$ cat src/rtl/writeback_unit_if.sv
// MEM/WB boundary bundle: M-stage fields, data-memory return and the
// register-file write / hazard outputs of the write-back stage.
interface writeback_unit_if #(
    parameter int unsigned DATA_WIDTH     = 32,
    parameter int unsigned REG_ADDR_WIDTH = 5
);
    logic                      StallW;
    logic                      FlushM;
    logic                      RegWriteM;
    logic                      MemtoRegM;
    logic [1:0]                LoadSizeM;
    logic                      LoadSignedM;
    logic [2:0]                ByteOffsetM;
    logic [DATA_WIDTH-1:0]     ALUOutM;
    logic [REG_ADDR_WIDTH-1:0] WriteRegM;
    logic [DATA_WIDTH-1:0]     ReadDataW;
    logic                      ReadValidW;
    logic                      RegWriteW;
    logic [REG_ADDR_WIDTH-1:0] WriteRegW;
    logic [DATA_WIDTH-1:0]     ResultW;
    logic                      WaitW;

    modport master (
        output StallW, FlushM, RegWriteM, MemtoRegM, LoadSizeM, LoadSignedM,
               ByteOffsetM, ALUOutM, WriteRegM, ReadDataW, ReadValidW,
        input  RegWriteW, WriteRegW, ResultW, WaitW
    );

    modport slave (
        input  StallW, FlushM, RegWriteM, MemtoRegM, LoadSizeM, LoadSignedM,
               ByteOffsetM, ALUOutM, WriteRegM, ReadDataW, ReadValidW,
        output RegWriteW, WriteRegW, ResultW, WaitW
    );
endinterface

$ cat src/rtl/writeback_unit.sv
// MEM/WB pipeline register with sub-word load alignment/extension and a
// load-wait state machine for a variable-latency data memory.
module writeback_unit #(
    parameter int unsigned DATA_WIDTH     = 32,
    parameter int unsigned REG_ADDR_WIDTH = 5
) (
    input logic             CLK,
    input logic             RST,
    writeback_unit_if.slave wb
);
    typedef struct packed {
        logic                      valid;
        logic                      reg_write;
        logic                      mem_to_reg;
        logic [1:0]                load_size;
        logic                      load_signed;
        logic [2:0]                byte_offset;
        logic [DATA_WIDTH-1:0]     alu_out;
        logic [REG_ADDR_WIDTH-1:0] write_reg;
    } mw_t;

    typedef enum logic {
        ST_IDLE = 1'b0,
        ST_WAIT = 1'b1
    } state_t;

    mw_t    mw_q;
    mw_t    mw_d;
    state_t state_q;
    state_t state_next;
    logic   wait_now;
    logic   advance;
    logic   capture_load;

    logic [1:0]            size_eff;
    logic [2:0]            off_eff;
    logic [DATA_WIDTH-1:0] shifted;
    logic [DATA_WIDTH-1:0] ext;

    assign wait_now     = mw_q.valid & mw_q.mem_to_reg & ~wb.ReadValidW;
    assign advance      = ~wb.StallW & ~wait_now;
    assign capture_load = ~wb.FlushM & wb.MemtoRegM;

    // M-stage fields, or an all-zero bubble on flush
    always_comb begin
        mw_d = '0;
        if (!wb.FlushM) begin
            mw_d.valid       = 1'b1;
            mw_d.reg_write   = wb.RegWriteM;
            mw_d.mem_to_reg  = wb.MemtoRegM;
            mw_d.load_size   = wb.LoadSizeM;
            mw_d.load_signed = wb.LoadSignedM;
            mw_d.byte_offset = wb.ByteOffsetM;
            mw_d.alu_out     = wb.ALUOutM;
            mw_d.write_reg   = wb.WriteRegM;
        end
    end

    always_ff @(posedge CLK or negedge RST) begin
        if (!RST) begin
            mw_q <= '0;
        end else if (advance) begin
            mw_q <= mw_d;
        end
    end

    always_ff @(posedge CLK or negedge RST) begin
        if (!RST) begin
            state_q <= ST_IDLE;
        end else begin
            state_q <= state_next;
        end
    end

    always_comb begin
        state_next = state_q;
        case (state_q)
            ST_IDLE: if (advance && capture_load) state_next = ST_WAIT;
            ST_WAIT: if (advance && wb.ReadValidW && !capture_load) state_next = ST_IDLE;
        endcase
    end

    // Outputs are combinational from the register and the memory return
    always_comb begin
        size_eff = mw_q.load_size;
        if (DATA_WIDTH == 32 && size_eff == 2'b11) size_eff = 2'b10;

        case (size_eff)
            2'b00:   off_eff = mw_q.byte_offset;
            2'b01:   off_eff = mw_q.byte_offset & 3'b110;
            2'b10:   off_eff = mw_q.byte_offset & 3'b100;
            default: off_eff = 3'b000;
        endcase
        if (DATA_WIDTH == 32) off_eff[2] = 1'b0;

        shifted = wb.ReadDataW >> {off_eff, 3'b000};

        ext = shifted;
        case (size_eff)
            2'b00: begin
                if (mw_q.load_signed) ext = DATA_WIDTH'($signed(shifted[7:0]));
                else                  ext = DATA_WIDTH'(shifted[7:0]);
            end
            2'b01: begin
                if (mw_q.load_signed) ext = DATA_WIDTH'($signed(shifted[15:0]));
                else                  ext = DATA_WIDTH'(shifted[15:0]);
            end
            2'b10: begin
                if (mw_q.load_signed) ext = DATA_WIDTH'($signed(shifted[31:0]));
                else                  ext = DATA_WIDTH'(shifted[31:0]);
            end
            default: ext = shifted;
        endcase

        wb.WaitW     = wait_now;
        wb.RegWriteW = mw_q.valid & mw_q.reg_write & ~wait_now & (mw_q.write_reg != '0);
        wb.WriteRegW = mw_q.write_reg;
        wb.ResultW   = mw_q.mem_to_reg ? ext : mw_q.alu_out;
    end
endmodule

$ cat src/flat_wrapper.sv
// flat-port wrapper written by rule: the top's interface ports become plain ports
module writeback_unit_flat 
#(
    parameter int unsigned DATA_WIDTH     = 32,
    parameter int unsigned REG_ADDR_WIDTH = 5
)
  (CLK, RST, wb_StallW, wb_FlushM, wb_RegWriteM, wb_MemtoRegM, wb_LoadSizeM, wb_LoadSignedM, wb_ByteOffsetM, wb_ALUOutM, wb_WriteRegM, wb_ReadDataW, wb_ReadValidW, wb_RegWriteW, wb_WriteRegW, wb_ResultW, wb_WaitW);
  writeback_unit_if #(.DATA_WIDTH(DATA_WIDTH), .REG_ADDR_WIDTH(REG_ADDR_WIDTH)) wb_i ();
  input logic CLK;
  input logic RST;
  input wire logic [$bits(wb_i.StallW)-1:0] wb_StallW;
  input wire logic [$bits(wb_i.FlushM)-1:0] wb_FlushM;
  input wire logic [$bits(wb_i.RegWriteM)-1:0] wb_RegWriteM;
  input wire logic [$bits(wb_i.MemtoRegM)-1:0] wb_MemtoRegM;
  input wire logic [$bits(wb_i.LoadSizeM)-1:0] wb_LoadSizeM;
  input wire logic [$bits(wb_i.LoadSignedM)-1:0] wb_LoadSignedM;
  input wire logic [$bits(wb_i.ByteOffsetM)-1:0] wb_ByteOffsetM;
  input wire logic [$bits(wb_i.ALUOutM)-1:0] wb_ALUOutM;
  input wire logic [$bits(wb_i.WriteRegM)-1:0] wb_WriteRegM;
  input wire logic [$bits(wb_i.ReadDataW)-1:0] wb_ReadDataW;
  input wire logic [$bits(wb_i.ReadValidW)-1:0] wb_ReadValidW;
  output wire logic [$bits(wb_i.RegWriteW)-1:0] wb_RegWriteW;
  output wire logic [$bits(wb_i.WriteRegW)-1:0] wb_WriteRegW;
  output wire logic [$bits(wb_i.ResultW)-1:0] wb_ResultW;
  output wire logic [$bits(wb_i.WaitW)-1:0] wb_WaitW;
  assign wb_i.StallW = wb_StallW;
  assign wb_i.FlushM = wb_FlushM;
  assign wb_i.RegWriteM = wb_RegWriteM;
  assign wb_i.MemtoRegM = wb_MemtoRegM;
  assign wb_i.LoadSizeM = wb_LoadSizeM;
  assign wb_i.LoadSignedM = wb_LoadSignedM;
  assign wb_i.ByteOffsetM = wb_ByteOffsetM;
  assign wb_i.ALUOutM = wb_ALUOutM;
  assign wb_i.WriteRegM = wb_WriteRegM;
  assign wb_i.ReadDataW = wb_ReadDataW;
  assign wb_i.ReadValidW = wb_ReadValidW;
  assign wb_RegWriteW = wb_i.RegWriteW;
  assign wb_WriteRegW = wb_i.WriteRegW;
  assign wb_ResultW = wb_i.ResultW;
  assign wb_WaitW = wb_i.WaitW;
  writeback_unit #(.DATA_WIDTH(DATA_WIDTH), .REG_ADDR_WIDTH(REG_ADDR_WIDTH)) u_core (.CLK(CLK), .RST(RST), .wb(wb_i));
endmodule
$ cat config.mk
export PLATFORM = ihp-sg13g2
export DESIGN_NAME = writeback_unit_flat
export DESIGN_NICKNAME = d
export VERILOG_FILES = /design/src/rtl/writeback_unit_if.sv /design/src/rtl/writeback_unit.sv /design/src/flat_wrapper.sv
export SDC_FILE = /design/constraint.sdc
export NUM_CORES = 1
export LEC_CHECK = 0
export ABC_AREA = 1
export BUFFER_PORTS_ARGS = -buffer_cell sg13g2_buf_2
export CORE_MARGIN = 20
export CORE_UTILIZATION = 55
export DETAILED_ROUTE_END_ITERATION = 12
export PLACE_DENSITY = 0.9
export REMOVE_ABC_BUFFERS = 1
export SYNTH_ARGS = -nofsm -noshare
export SYNTH_HDL_FRONTEND = slang
export SYNTH_SLANG_ARGS = --single-unit
$ cat constraint.sdc
create_clock -name CLK -period 3.4 [get_ports CLK]
set_input_delay 0.51 -clock CLK [delete_from_list [all_inputs] [get_ports CLK]]
set_output_delay 0.51 -clock CLK [all_outputs]
set_load 0.01 [all_outputs]
==> run metrics, run 1 <==
critical path's top delay family simple AND/OR/NAND/NOR gates; layout cell share with drive strength beyond 1 0.2367; antenna cell count 0; internal power 1008 uW; Worst slew margin 0.8701; drt total wl 12,680 um; Post-Syn Area 5233 um2; TNS Setup 0 ns; post_cts resized 0; Root Driver buf_4; largest net degree at the start of global routing 9; Well Taps 0; largest area contributor in the netlist dfrbpq_1; Initial DRC Count 257; commonest non-fill, non-tap cell in the layout buf_2; CTS Buf Count 9; number of I/O port buffers 119; unique cell type count in the Yosys netlist 20; Synth Register Bits 45; synthesized area per cell 12.40 um2; clock share of power 0.162; leakage dissipation between 0.15 and 0.2 uW; DIE WIDTH ~140 um; worst-path maximum fanout 8; commonest cells after routing, fill and taps aside buf_2, nand2_1, inv_1; fin nets 647; GRT Util Overall 0.09184; row count 25; status complete, no violations; Final GP Congestion 0.5488; die area about 19,000 um2; average wire per standard cell 22.40 um; sw frac 0.2243; CTS tree built; Clock Latency Late Sink 0.23 ns; sequential share of power 0.607; data required time of the worst path ~2.9 ns; final hold violations 0; Setup CP Type register to output port; DPL Wire Length 10,700 um; Switching Power between 200 and 300 uW; minimum clock period about 2.3 ns; Final Non-Filler Cells 566; Clock Sinks 45; Setup Fix Bufs, Post-CTS 0; Max Fclk 443.9 MHz; P per Cell Area 199.1 nW/um2; Initial Util 0.5711; Vias/cell 5.403; vias in the first global route 2,967; die height ~140 um; clk_skew between 0.005 and 0.006 ns; Hold Path Class register to register; final setup vio count 0; Tcrit/Tclk final 0.6626; setup ws final 1.147 ns; Mapped Cells between 400 and 500; Placeable Area 9163 um2; Inst Count DP 554; cts hold-fix bufs 0; HP Start u_core.mw_q[26]; top cell type's share of synthesized area 0.4213; Comb pwr share 0.231; crit-path max cell delay 0.24 ns; R2R depth 10; CP bufs+invs 4; RR Startpoint u_core.mw_q[43]; Pins Over Slew Limit 0; critical path data arrival time roughly 1.7 ns; # IOs about 120; Worst-path clk slew 0.05 ns; VDD IR max between 2000 and 3000 uV; hold path depth 2; Tightest Pin Transition 0.3256 ns; CP Depth 13; slowest CP cell dfrbpq_1; post-route ant nets 0; CTS HTree Levels 3; first-pass GRT wire length slightly below 20,000 um; Seq/Total Area, Yosys 0.4213; Ys Warns 1; critical path launch point type register; initial antenna violation count 0; total gr overflow 0; worst slack at placement 1.346 ns; MaxCap Viol Count 0; DRC viols 0; pins over their fanout limit 0; Pre-Repair DR Iteration Count 4; crit end category output port; launch point of the worst path u_core.mw_q[42]; cells along the critical path nor2_2, nand2_2, buf_1, nand2b_1, nand3_1, nand3_1, nand2_2, nand2_2, buf_1, buf_1, nor2b_1, nor2b_1, buf_2; vias 3,058; synth-to-layout area growth 24.72%; RSZ-0062 raised after global routing no; top area cells in the synthesized netlist dfrbpq_1, nand2_1, o21ai_1; clock buffer depth 2
[metal layers]
metal   up-vias  routed length, um  track usage
Metal1     1629                  -            -
Metal2     1328               7098       0.2567
Metal4        2                538            0
Metal3       99               5022       0.1275
Metal5        -                 21            0
[flip-flops by register name, summed over array words and instances (netlist names)]
name and flops:
u_core.mw_q 40, u_core.wb.WriteRegW 5
[metrics by stage]
stage	total power (uW)	area (um2)	utilization	hold WS, ns
finish	1300	6526	0.7123	0.2889
global route	1356	6526	0.7123	0.3070
CTS	1307	6526	0.7123	0.2922
detailed placement	1096	6379	0.6962	0.2795
global placement	1085	6379	0.6962	0.2755
floorplan	950.7	5010	-	0.2657
[worst reg2reg max path: stages, from the launching register on]
cell and delay [ns]:
dfrbpq_1 0.21, inv_1 0.06, nor2_1 0.06, nand2_1 0.04
inv_1 0.04, nor2_1 0.26, nand2b_1 0.28, buf_1 0.20
buf_1 0.16, buf_1 0.16, o21ai_1 0.11
[power by group through the flow]
stage          logic [uW]  registers [uW]  clock network (uW)
2_1_floorplan         156             795                   0
3_3_place_gp          290             795                   0
3_5_place_dp          299             796                   0
4_1_cts               301             788                 218
5_1_grt               332             790                 234
6_report              301             788                 211
[layout make-up]
type,count,area (um2)
clock inverter,3,16.33
clock buffer,9,130.6
fill,493,2636
sequential,45,2205
timing repair buffer,159,1370
inverter,74,404.6
multi-input combinational,276,2400
[worst paths after layout]
path,end,slack [ns]
setup reg to reg,u_core.mw_q[32],1.70
setup / recovery,wb_ResultW[21],1.15
hold reg to reg,u_core.mw_q[26],0.29
hold / removal,u_core.mw_q[26],0.29
min in group asynchronous,u_core.mw_q[12],0.50
max in group asynchronous,u_core.mw_q[23],2.16
[synthesized netlist by cell type, drive strengths merged]
library cell,n
nand2,86
inv,74
o21ai,61
dfrbpq,45
nand2b,37
nor2b,33
buf,27
a21oi,23
nand3,13
a22oi,8
a21o,7
nor2,5
nor3,2
nand3b,1
[logic make-up after synthesis]
group                  share of synthesized area
buffers and inverters                     0.1200
AND/OR/NAND/NOR                           0.2795
AO/OA/AOI/OAI                             0.1792
flip-flops                                0.4213
Power figures use the tool's default switching activity.
==> inputs of run 2 (changes only) <==
--- a/config.mk
+++ b/config.mk
@@ -8,9 +8,9 @@
 export ABC_AREA = 1
 export BUFFER_PORTS_ARGS = -buffer_cell sg13g2_buf_2
 export CORE_MARGIN = 20
-export CORE_UTILIZATION = 55
+export CORE_UTILIZATION = 51
 export DETAILED_ROUTE_END_ITERATION = 12
-export PLACE_DENSITY = 0.9
+export PLACE_DENSITY = 0.84
 export REMOVE_ABC_BUFFERS = 1
 export SYNTH_ARGS = -nofsm -noshare
 export SYNTH_HDL_FRONTEND = slang
==> constraint.sdc (replaced) <==
create_clock -name CLK -period 2.3 [get_ports CLK]
set_input_delay 0.345 -clock CLK [delete_from_list [all_inputs] [get_ports CLK]]
set_output_delay 0.345 -clock CLK [all_outputs]
set_load 0.01 [all_outputs]
==> run metrics, run 2 (synthesis results as in run 1) <==
initial antenna violation count 0 (unchanged); final setup vio count 0 (unchanged); CTS Buf Count 9 (unchanged); max FFs per register 40 (unchanged); average wire per standard cell 23.46 um (+4.7%); data required time of the worst path 1.96 ns (-0.93 ns); Setup CP Type register to output port; layout cell share with drive strength beyond 1 0.2385 (+0.001767); number of I/O port buffers 119 (unchanged); post-route ant nets 0 (unchanged); Final GP Congestion 0.5603 (+2.1%); final hold violations 0 (unchanged); DRC viols 0 (unchanged); reg2reg setup slack 0.72 ns (-0.98 ns); Max Fclk ~480 MHz; largest register by flop count u_core.mw_q; TNS Setup 0 ns (unchanged); Tcrit/Tclk final 0.8978; synth-to-layout area growth 24.76% (about the same); Pre-Repair DR Iteration Count 4 (unchanged); minimum clock period slightly above 2 ns; largest net degree at the start of global routing 9 (unchanged); crit-path max cell delay 0.25 ns (about the same); commonest cells after routing, fill and taps aside buf_2, nand2_1, inv_1; status complete, no violations; P per Cell Area 296.8 nW/um2 (+49%); Root Driver buf_4; Tightest Pin Transition 0.2220 ns (-0.1036 ns); die area 19,960 um2 (+5.5%); drt total wl 13,280 um (+4.7%); Cell Area, Placed 6379 um2 (unchanged); slowest CP cell dfrbpq_1; Placeable Area 9907 um2 (+8.1%); CTS tree built; VDD IR max 3285 uV (+17%); Fill cells 549 (+11%); fin nets 647 (unchanged); design area 6528 um2 (about the same); clock buffer depth 2 (unchanged); # IOs 121 (unchanged); DIE WIDTH 141.3 um (+2.7%); Initial DRC Count 193 (-25%); Hold Path Class input port to register; critical path launch point type register; Clock Latency Late Sink 0.23 ns (about the same); die height 141.3 um (+2.7%); Setup Fix Bufs, Post-CTS 0 (unchanged); hold_ws 0.2787 ns (-0.01016 ns); Worst slew margin 0.9115 (+0.04133); pins over their fanout limit 0 (unchanged); antenna cell count 0 (unchanged); Well Taps 0 (unchanged); worst-path maximum fanout 7 (-1); RSZ-0062 raised after global routing no; Pins Over Slew Limit 0 (unchanged); GRT Util Overall 0.09231 (+0.0004696); MaxCap Viol Count 0 (unchanged); vias in the first global route 3,093 (+4.2%); Worst-path clk slew 0.05 ns (about the same); Vias/cell 5.392 (-0.20%); Clock Sinks 45 (unchanged); cells along the critical path buf_2, inv_2, nand2_2, inv_1, buf_1, a21oi_1, o21ai_1, nand2_1, nand2_1, nand2_2, buf_1, nor2b_1, nor2b_1, buf_2; clk_skew 0.002578 ns (-0.003366 ns); leakage dissipation 0.2433 uW (+23%); crit end category output port; commonest non-fill, non-tap cell in the layout buf_2; vias 3,052 (-0.20%); row count 26 (+4.0%); total gr overflow 0 (unchanged); CTS HTree Levels 3 (unchanged); first-pass GRT wire length 20,290 um (+5.4%); critical path data arrival time 1.72 ns (-0.02 ns); DPL Wire Length 11,030 um (+3.1%); Initial Util 0.5282 (-0.04288)
## run 2: cell count changes in the layout (fill, tap and decap cells not counted)
cell | previous run | this run
buf_1 | 40 | 39
buf_2 | 119 | 120
## run 2: repair_timing
action,CTS,global route
setup endpoints to repair,0,1
hold buffers,0,0
resized for setup,0,1
## run 2: cell type report
cell class,instances,area [um2],area share
timing repair buffer,159,1372,0.2101
inverter,74,404.6,0.06198
clock buffer,9,130.6,0.02001
multi-input combinational,276,2400,0.3677
clock inverter,3,16.33,0.002501
sequential,45,2205,0.3377
## run 2: final timing paths
path | startpoint | to | cells after the start
worst max-delay path | u_core.mw_q[42] | wb_ResultW[23] | 14
worst min-delay path | wb_ALUOutM[13] | u_core.mw_q[18] | 3
worst max register to register | u_core.mw_q[43] | u_core.mw_q[26] | 11
worst min register to register | u_core.mw_q[30] | u_core.mw_q[30] | 2
max in group asynchronous | RST | u_core.mw_q[28] | 4
min in group asynchronous | RST | u_core.mw_q[32] | 1
## run 2: worst max-delay path, delay by kind of cell (launching register included)
| family | cells | cell delay (ns) |
|---|---|---|
| buffers and inverters | 6 | 0.71 |
| DFF | 1 | 0.25 |
| and+or+nand+nor | 6 | 0.41 |
| AOI/OAI and AO/OA | 2 | 0.11 |
## run 2: report_power, final
part           switching, uW  internal, uW
clock                    177           148
combinational            247           201
sequential              24.0          1140
## run 2: layer usage
layer	routed length [um]	share of wire	track usage
Metal3	5516	0.42	0.1316
Metal5	0	0	0
Metal4	489	0.037	0
Metal2	7274	0.55	0.2533
## run 2: through the flow
stage | setup slack (ns) | instances | total power [uW] | utilization
6_report | 0.2350 | 566 | 1938 | 0.6590
5_1_grt | 0.03827 | 566 | 2020 | 0.6590
4_1_cts | 0.1697 | 566 | 1947 | 0.6588
3_5_place_dp | 0.4351 | 554 | 1625 | 0.6440
3_3_place_gp | 0.4686 | 554 | 1609 | 0.6440
2_1_floorplan | 0.06191 | 395 | 1405 | -
==> inputs of run 3 (changes only) <==
--- a/config.mk
+++ b/config.mk
@@ -7,8 +7,8 @@
 export LEC_CHECK = 0
 export ABC_AREA = 1
 export BUFFER_PORTS_ARGS = -buffer_cell sg13g2_buf_2
-export CORE_MARGIN = 20
 export CORE_UTILIZATION = 51
+export CTS_CLUSTER_DIAMETER = 60
 export DETAILED_ROUTE_END_ITERATION = 12
 export PLACE_DENSITY = 0.84
 export REMOVE_ABC_BUFFERS = 1
==> run metrics, run 3 (synthesis results as in run 1) <==
status complete, no violations; DPL Wire Length 10,340 um (-6.3%); VDD IR max 4666 uV (+42%); final setup vio count 0 (unchanged); number of I/O port buffers 119 (unchanged); synth-to-layout area growth 24.45%; Clock Sinks 45 (unchanged); first-pass GRT wire length 19,020 um (-6.3%); commonest non-fill, non-tap cell in the layout buf_2; CTS tree built; TNS Setup 0 ns (unchanged); Placeable Area 9907 um2 (unchanged); post-route ant nets 0 (unchanged); vias in the first global route 3,065 (-0.91%); Tightest Pin Transition 0.3420 ns (+0.1200 ns); Worst-path clk slew 0.05 ns (about the same); pins over their fanout limit 0 (unchanged); minimum clock period 2.047 ns (-0.01753 ns); crit end category output port; commonest cells after routing, fill and taps aside buf_2, nand2_1, inv_1; cells along the critical path nor2_2, nand2_2, buf_1, buf_1, inv_1, buf_1, nand2_1, nand2_1, o21ai_1, nand2_1, a22oi_1, buf_2; CP bufs+invs 5 (-1); Initial Util 0.5282 (unchanged); clk_skew 0.006987 ns (+0.004409 ns); worst slack at placement 0.5199 ns (+0.08474 ns); final hold violations 0 (unchanged); grt Metal4 use 0 (unchanged); largest register by flop count u_core.mw_q; Vias/cell 5.264 (-2.4%); die height 136.3 um (-3.5%); layout cell share with drive strength beyond 1 0.2376 (-0.0009272); busiest grt layer Metal2; slowest CP cell dfrbpq_1; post_cts resized 0 (unchanged); RSZ-0062 raised after global routing no; GRT Util Overall 0.09274 (+0.0004270); CTS Buf Count 9 (unchanged); antenna cell count 0 (unchanged); Clock Latency Late Sink 0.24 ns (about the same); Max Fclk 488.4 MHz (+0.86%); Well Taps 0 (unchanged); data required time of the worst path 1.96 ns (about the same); P per Cell Area 296.8 nW/um2 (about the same); CTS HTree Levels 3 (unchanged); fin nets 645 (-0.31%); initial antenna violation count 0 (unchanged); drt total wl 12,490 um (-5.9%); critical path data arrival time 1.70 ns (-0.02 ns); critical path's top delay family buffers and inverters; Setup Fix Bufs, Post-CTS 0 (unchanged); Setup CP Type register to output port; crit-path max cell delay 0.24 ns (about the same); largest net degree at the start of global routing 9 (unchanged); DRC viols 0 (unchanged); cts hold-fix bufs 0 (unchanged); Final GP Congestion 0.5329 (-4.9%); DIE WIDTH 136.3 um (-3.5%); GR Layer Usage Metal2 0.2431 (-0.01014); row count 26 (unchanged); total gr overflow 0 (unchanged); Pre-Repair DR Iteration Count 4 (unchanged); # IOs 121 (unchanged); average wire per standard cell 22.15 um (-5.6%); Hold Path Class input port to register; max FFs per register 40 (unchanged); Metal3 Use GR 0.1399 (+0.008281); Initial DRC Count 223 (+16%); leakage dissipation 0.2438 uW (+0.20%); critical path launch point type register; Pins Over Slew Limit 0 (unchanged); die area 18,580 um2 (-7.0%); MaxCap Viol Count 0 (unchanged); clock buffer depth 2 (unchanged); Tcrit/Tclk final 0.8902 (-0.007620); Root Driver buf_4; setup ws final 0.2526 ns (+0.01753 ns); worst-path maximum fanout 8 (+1); vias 2,969 (-2.7%); Worst slew margin 0.8636 (-0.04785)
==> run 3: changes by cell type in the layout (fill, tap and decap cells not counted) <==
| cell | delta |
|---|---|
| buf_1 | -1 |
| buf_2 | -1 |
==> run 3: final cells by class <==
cell class	count	area, um2
Timing Repair Buffer	157	1355
Inverter	74	404.6
Multi-Input combinational cell	276	2400
Clock buffer	9	130.6
Fill cell	553	3395
Clock inverter	3	16.33
Sequential cell	45	2205
==> run 3: report_power, final <==
group / total [uW] / switching [uW] / internal, uW
clock network: 326 / 178 / 148
registers: 1160 / 23.5 / 1140
logic: 443 / 242 / 201
==> run 3: worst register-to-register path, stage by stage, from the launching register on <==
cell and delay [ns]:
dfrbpq_1 0.21, inv_1 0.06, nor2_1 0.05, nand2_1 0.04, inv_1 0.04, nor2_1 0.27
nand2b_1 0.19, buf_1 0.20, buf_1 0.19, o21ai_1 0.12
==> run 3: worst paths after layout <==
kind,end,from,depth (start not counted),slack (ns)
worst max-delay path,wb_ResultW[13],u_core.mw_q[42],12,0.25
worst min-delay path,u_core.mw_q[34],wb_ALUOutM[29],3,0.27
worst max register to register,u_core.mw_q[44],u_core.mw_q[43],9,0.80
worst min register to register,u_core.mw_q[7],u_core.mw_q[7],2,0.29
max in group asynchronous,u_core.mw_q[20],RST,3,1.39
min in group asynchronous,u_core.mw_q[34],RST,1,0.36
==> run 3: metrics by stage <==
stage / hold WS, ns / power, uW / utilization / cells / area, um2
floorplan: 0.2657 / 1405 / - / 395 / 5010
global placement: 0.2759 / 1605 / 0.6425 / 552 / 6365
detailed placement: 0.2794 / 1619 / 0.6425 / 552 / 6365
CTS: 0.2618 / 1942 / 0.6573 / 564 / 6512
global route: 0.2556 / 2020 / 0.6573 / 564 / 6512
finish: 0.2723 / 1933 / 0.6573 / 564 / 6512
==> run 3: metal layers <==
metal,vias to the layer above,part of all wire,wire length (um)
Metal5,-,0.00088,11
Metal2,1264,0.55,6855
Metal1,1622,-,-
Metal4,2,0.030,375
Metal3,81,0.42,5251
